### src/rtl/muldiv_ctrl.sv
// Iterative unsigned 32x32 multiply / 32/32 divide controller.
// One bit per cycle, fixed 32-cycle RUN phase, divide-by-zero short-circuits straight to DONE.
module muldiv_ctrl (
    input  logic        CLK,
    input  logic        RESET,
    input  logic        START,
    input  logic        OP,
    input  logic [31:0] OPND_A,
    input  logic [31:0] OPND_B,
    input  logic        ABORT,
    output logic        BUSY,
    output logic        DONE,
    output logic [31:0] HI,
    output logic [31:0] LO,
    output logic        DIV_ZERO
);

    typedef enum logic [1:0] {
        S_IDLE = 2'd0,
        S_RUN  = 2'd1,
        S_DONE = 2'd2
    } state_t;

    state_t      state;
    state_t      state_next;
    logic        op_q;
    logic [31:0] m_q;        // multiplicand for MULTU, divisor for DIVU
    logic [4:0]  cnt;
    logic [63:0] work;       // MULTU: {partial product, multiplier}; DIVU: {remainder, dividend/quotient}
    logic [63:0] work_step;
    logic [32:0] mul_sum;
    logic [32:0] div_trial;
    logic        last_iter;
    logic        start_div_zero;

    assign last_iter      = (cnt == 5'd31);
    assign start_div_zero = OP && (OPND_B == 32'd0);

    // NOTE: sequential state is written with non-blocking assignments so every
    // register samples the pre-edge values of its neighbours.
    always_ff @(posedge CLK) begin
        if (RESET) state <= S_IDLE;
        else       state <= state_next;
    end

    // NOTE: every combinational output gets a default before the case so no
    // path can leave it unassigned and infer a latch.
    always_comb begin
        state_next = state;
        case (state)
            S_IDLE: if (START) state_next = start_div_zero ? S_DONE : S_RUN;
            S_RUN: begin
                if (ABORT)          state_next = S_IDLE;
                else if (last_iter) state_next = S_DONE;
            end
            S_DONE:  state_next = S_IDLE;
            default: state_next = S_IDLE;
        endcase
    end

    // One iteration of shift-add multiply or restoring division.
    always_comb begin
        mul_sum   = {1'b0, work[63:32]} + {1'b0, m_q};
        div_trial = {work[63:32], work[31]} - {1'b0, m_q};
        work_step = work;
        if (!op_q) begin
            if (work[0]) work_step = {mul_sum, work[31:1]};
            else         work_step = {1'b0, work[63:1]};
        end else begin
            // Minuend is below twice the divisor, so bit 32 is a clean borrow flag.
            if (!div_trial[32]) work_step = {div_trial[31:0], work[30:0], 1'b1};
            else                work_step = {work[62:0], 1'b0};
        end
    end

    always_ff @(posedge CLK) begin
        if (RESET) begin
            op_q     <= 1'b0;
            m_q      <= 32'd0;
            cnt      <= 5'd0;
            work     <= 64'd0;
            HI       <= 32'd0;
            LO       <= 32'd0;
            DIV_ZERO <= 1'b0;
        end else begin
            case (state)
                S_IDLE: begin
                    if (START) begin
                        op_q <= OP;
                        m_q  <= OP ? OPND_B : OPND_A;
                        work <= {32'd0, (OP ? OPND_A : OPND_B)};
                        cnt  <= 5'd0;
                        if (start_div_zero) begin
                            HI       <= OPND_A;
                            LO       <= 32'hFFFF_FFFF;
                            DIV_ZERO <= 1'b1;
                        end
                    end
                end
                S_RUN: begin
                    if (!ABORT) begin
                        work <= work_step;
                        cnt  <= cnt + 5'd1;
                        if (last_iter) begin
                            HI       <= work_step[63:32];
                            LO       <= work_step[31:0];
                            DIV_ZERO <= 1'b0;
                        end
                    end
                end
                default: ;
            endcase
        end
    end

    assign BUSY = (state != S_IDLE);
    assign DONE = (state == S_DONE);

endmodule

### config.mk
export PLATFORM = asap7
export DESIGN_NAME = muldiv_ctrl
export DESIGN_NICKNAME = d
export VERILOG_FILES = /design/src/rtl/muldiv_ctrl.sv
export SDC_FILE = /design/constraint.sdc
export NUM_CORES = 1
export LEC_CHECK = 0
export BUFFER_PORTS_ARGS = -buffer_cell BUFx2_ASAP7_75t_R
export CAP_MARGIN = 20
export CORE_ASPECT_RATIO = 0.6
export CORE_MARGIN = 1.5
export CORE_UTILIZATION = 30
export CORNER = TC
export DETAILED_ROUTE_END_ITERATION = 16
export GPL_TIMING_DRIVEN = 0
export SYNTH_ARGS = -nofsm -noshare
export SYNTH_HDL_FRONTEND = slang
export SYNTH_SLANG_ARGS = --single-unit
export TNS_END_PERCENT = 10
### constraint.sdc
# times in ps, capacitances in fF
create_clock -name CLK -period 940 [get_ports CLK]
set_input_delay 188 -clock CLK [delete_from_list [all_inputs] [get_ports CLK]]
set_output_delay 188 -clock CLK [all_outputs]
set_load 3 [all_outputs]
==> out/metrics.csv <==
stage,metric,value,unit
setup_path,end_kind,register,
timing,min_period_over_period,60.3,%
job,drv_cap,0,
power_and_ir_drop,clkPwrFrac,33.6,%
synthesis,synthFlopType,DFFHQNx1,
power_and_ir_drop,p_int,0.000531,W
finish,multi_input_area,150,um2
cts,cts_buffers,17,
timing,setup_viol,0,
global_route,grt_max_degree,17,
synthesis,seq_area_frac_synth,22.5,%
global_route,grt_pass1_wl,10400,um
power_and_ir_drop,swShare,33.1,%
floorplan,fp.coreArea,724,um2
synthesis,postSynthAreaPerCell,0.121,um2
cts,insertion_delay,85,ps
floorplan,fp.dieW,37.9,um
timing,worst_slew_pin_slew,139,ps
finish,nets,2035,
synthesis,synth_warnings,1,
cts,htreeDepth,4,
cts,hold_buffers,0,
outcome,outcome,completed,
synthesis,ys_ff_latch,169,
power_and_ir_drop,p_per_area,3280,mW/mm2
setup_path,crit_start,m_q[0],
finish,insertedDiodeCount,0,
place,gp_congestion,0.622,
synthesis,synth_cells,1810,
finish,regArea,49.3,um2
setup_path,cp-start-kind,register,
cts,cts.sinks,169,
cts,clk_pin_slew,15,ps
floorplan,rows,77,
routing,wl,7470,um
cts,cts_tree,built,
floorplan,die_h,23.9,um
finish,drive_above_1_share,47.4,%
routing,vias,19100,
power_and_ir_drop,power,0.000793,W
synthesis,synthArstFlopShare,0,%
routing,drtAntennaViolNets,0,
min_path,min_from,LO[26],
cts,cts_resized,0,
timing,tns,0,ps
routing,m2_length,3170,um
routing,first_iter_violations,459,
setup_path,cp.arrival,640,ps
routing,firstDrtPassIters,4,
global_route,grt.total_usage,9.59,%
cts,clock_path_buffers,2,
routing,wire_per_inst,3.44,um
setup_path,crit_path_max_fanout,10,
place,hpwl,6120,um
global_route,grt_pass1_vias,16100,
power_and_ir_drop,power.leakage,228,nW
routing,wl_m3,2730,um
synthesis,synth_cell_types,46,
routing,wl_m4,1380,um
routing,via_per_inst,8.82,
place,portBuffers,135,
cts,root_buffer,BUFx8,
timing,slew_headroom,56.5,%
floorplan,ioPinCount,136,
power_and_ir_drop,seq_power_share,30.6,%
place,dp_cells,2138,
power_and_ir_drop,peakVddDrop,1910,uV
cts,post-cts-setup-buffers,0,
timing,slew_viol_final,0,
timing,rsz0062_at_grt,no,
timing,hold_violations,0,
power_and_ir_drop,p_sw,0.000262,W
synthesis,synth.cell_area,219,um2
finish,fin_cells,2170,
routing,drc_errors,0,
timing,clock_skew,10.4,ps
floorplan,start_util,30.2,%
finish,syn_to_final_growth,10.6,%
power_and_ir_drop,p_comb_share,35.8,%
global_route,grt-ovfl-total,0,
timing,fmax,1.77,GHz
floorplan,dieArea,906,um2
min_path,min_path_type,reg2reg,
finish,fillCellCount,3333,
setup_path,r2r_start,m_q[0],
setup_path,critPathKind,reg2reg,
setup_path,required,1014,ps
synthesis,syn-num-nets,1881,
timing,fin_crit,566,ps
[cell families (layout without fill, tap and decap cells)]
logic type	after synthesis	count (layout)	share of synthesized area (%)
DFF	169	169	22.5
adders and majority gates	43	43	2.64
and+or+nand+nor	548	548	22.7
xor gates and xnor gates	144	144	10.7
buffers and inverters	320	487	9.13
AOI/OAI and AO/OA	586	586	32.3
[Yosys cell counts, types with 41 or more instances]
master | count | area (um2)
OR3x1 | 47 | 4.11
NAND2x1 | 141 | 12.3
AOI211x1 | 63 | 11.0
MAJx2 | 41 | 5.38
AND2x2 | 143 | 12.5
XOR2x2 | 49 | 7.86
INVx1 | 150 | 6.56
BUFx2 | 128 | 9.33
XNOR2x2 | 77 | 12.3
AND3x1 | 73 | 6.39
AO21x1 | 117 | 10.2
OA211x2 | 112 | 13.1
DFFHQNx1 | 169 | 49.3
AO221x1 | 51 | 7.44
NOR2x1 | 51 | 4.46
OA21x2 | 114 | 11.6
[final cells by class]
class | count | share of cell area (%)
Clock inverter | 5 | 0.193
Buffer | 166 | 5.44
Tap cell | 193 | 2.32
Clock buffer | 27 | 3.03
Inverter | 154 | 2.81
Timing Repair Buffer | 135 | 4.06
Sequential cell | 169 | 20.4
Multi-Input combinational cell | 1321 | 61.8
[power groups by stage]
stage / sequential [W] / combinational, W / clock [W]
finish: 0.000242 / 0.000284 / 0.000267
global route: 0.000243 / 0.000292 / 0.000274
CTS: 0.000242 / 0.000279 / 0.000267
detailed placement: 0.000248 / 0.000278 / 0
global placement: 0.000248 / 0.000277 / 0
floorplan: 0.000247 / 0.000227 / 0
[critical path: stages, from the launching register on]
cell and delay [ps]:
DFFHQNx1 73, INVx1 26, AND2x2 28, FAx1 37, MAJx2 38, OA211x2 29, OR2x6 23, AO211x2 40
AO211x2 39, XNOR2x2 52, BUFx6f 34, BUFx6f 26, AO21x1 26, AO32x1 35, OA211x2 34
[per-stage QoR]
step	instance area (um2)	hold slack (ps)	setup WS (ps)	utilization, %
global route	242	60.7	363	33.4
CTS	242	58.9	389	33.4
floorplan	219	56.5	404	-
global placement	234	58.5	306	32.4
finish	242	58.2	374	33.4
detailed placement	234	58.0	306	32.4
[layer usage]
metal	vias up	share of wire, %	global-route usage, %
M1	6634	-	-
M6	0	0.42	0.239
M3	1847	37	14.5
M4	163	18	6.25
M5	14	2.0	1.19
M7	-	0	0
M2	10500	43	25.4
[path summary, 6_finish.rpt]
path / endpoint / slack, ps / cells past startpoint
max: work[63] / 374 / 14
min: LO[26] / 58 / 1
max reg2reg: work[63] / 374 / 14
min reg2reg: LO[26] / 58 / 1
[registers in the layout (all words and copies together) (netlist names)]
name	count
HI	32
work	64
state	2
op_q	1
DIV_ZERO	1
m_q	32
cnt	5
LO	32
[cells in the final DEF (no fill, tap or decap), types with 4 or more instances in the layout]
cell / instances
XNOR2x1: 18
AND5x1: 4
BUFx6f: 6
XNOR2x2: 77
BUFx2: 264
AND2x2: 143
OA22x2: 10
AO22x1: 12
BUFx4f: 9
BUFx3: 26
NAND3x1: 6
OR2x2: 38
OR3x1: 47
OA31x2: 5
AO211x2: 4
AOI211x1: 63
INVx2: 4
MAJx2: 41
NAND2x1: 141
OAI21x1: 33
XOR2x2: 49
NOR2x1: 51
AO21x1: 117
OR4x1: 19
OAI22x1: 12
INVx1: 150
AND3x1: 73
OA21x2: 114
BUFx16f: 16
AND4x1: 16
AO221x1: 51
AOI21x1: 20
AO32x1: 24
OR5x1: 5
OA211x2: 112
DFFHQNx1: 169
No activity file was read; power rests on OpenSTA's default activity.
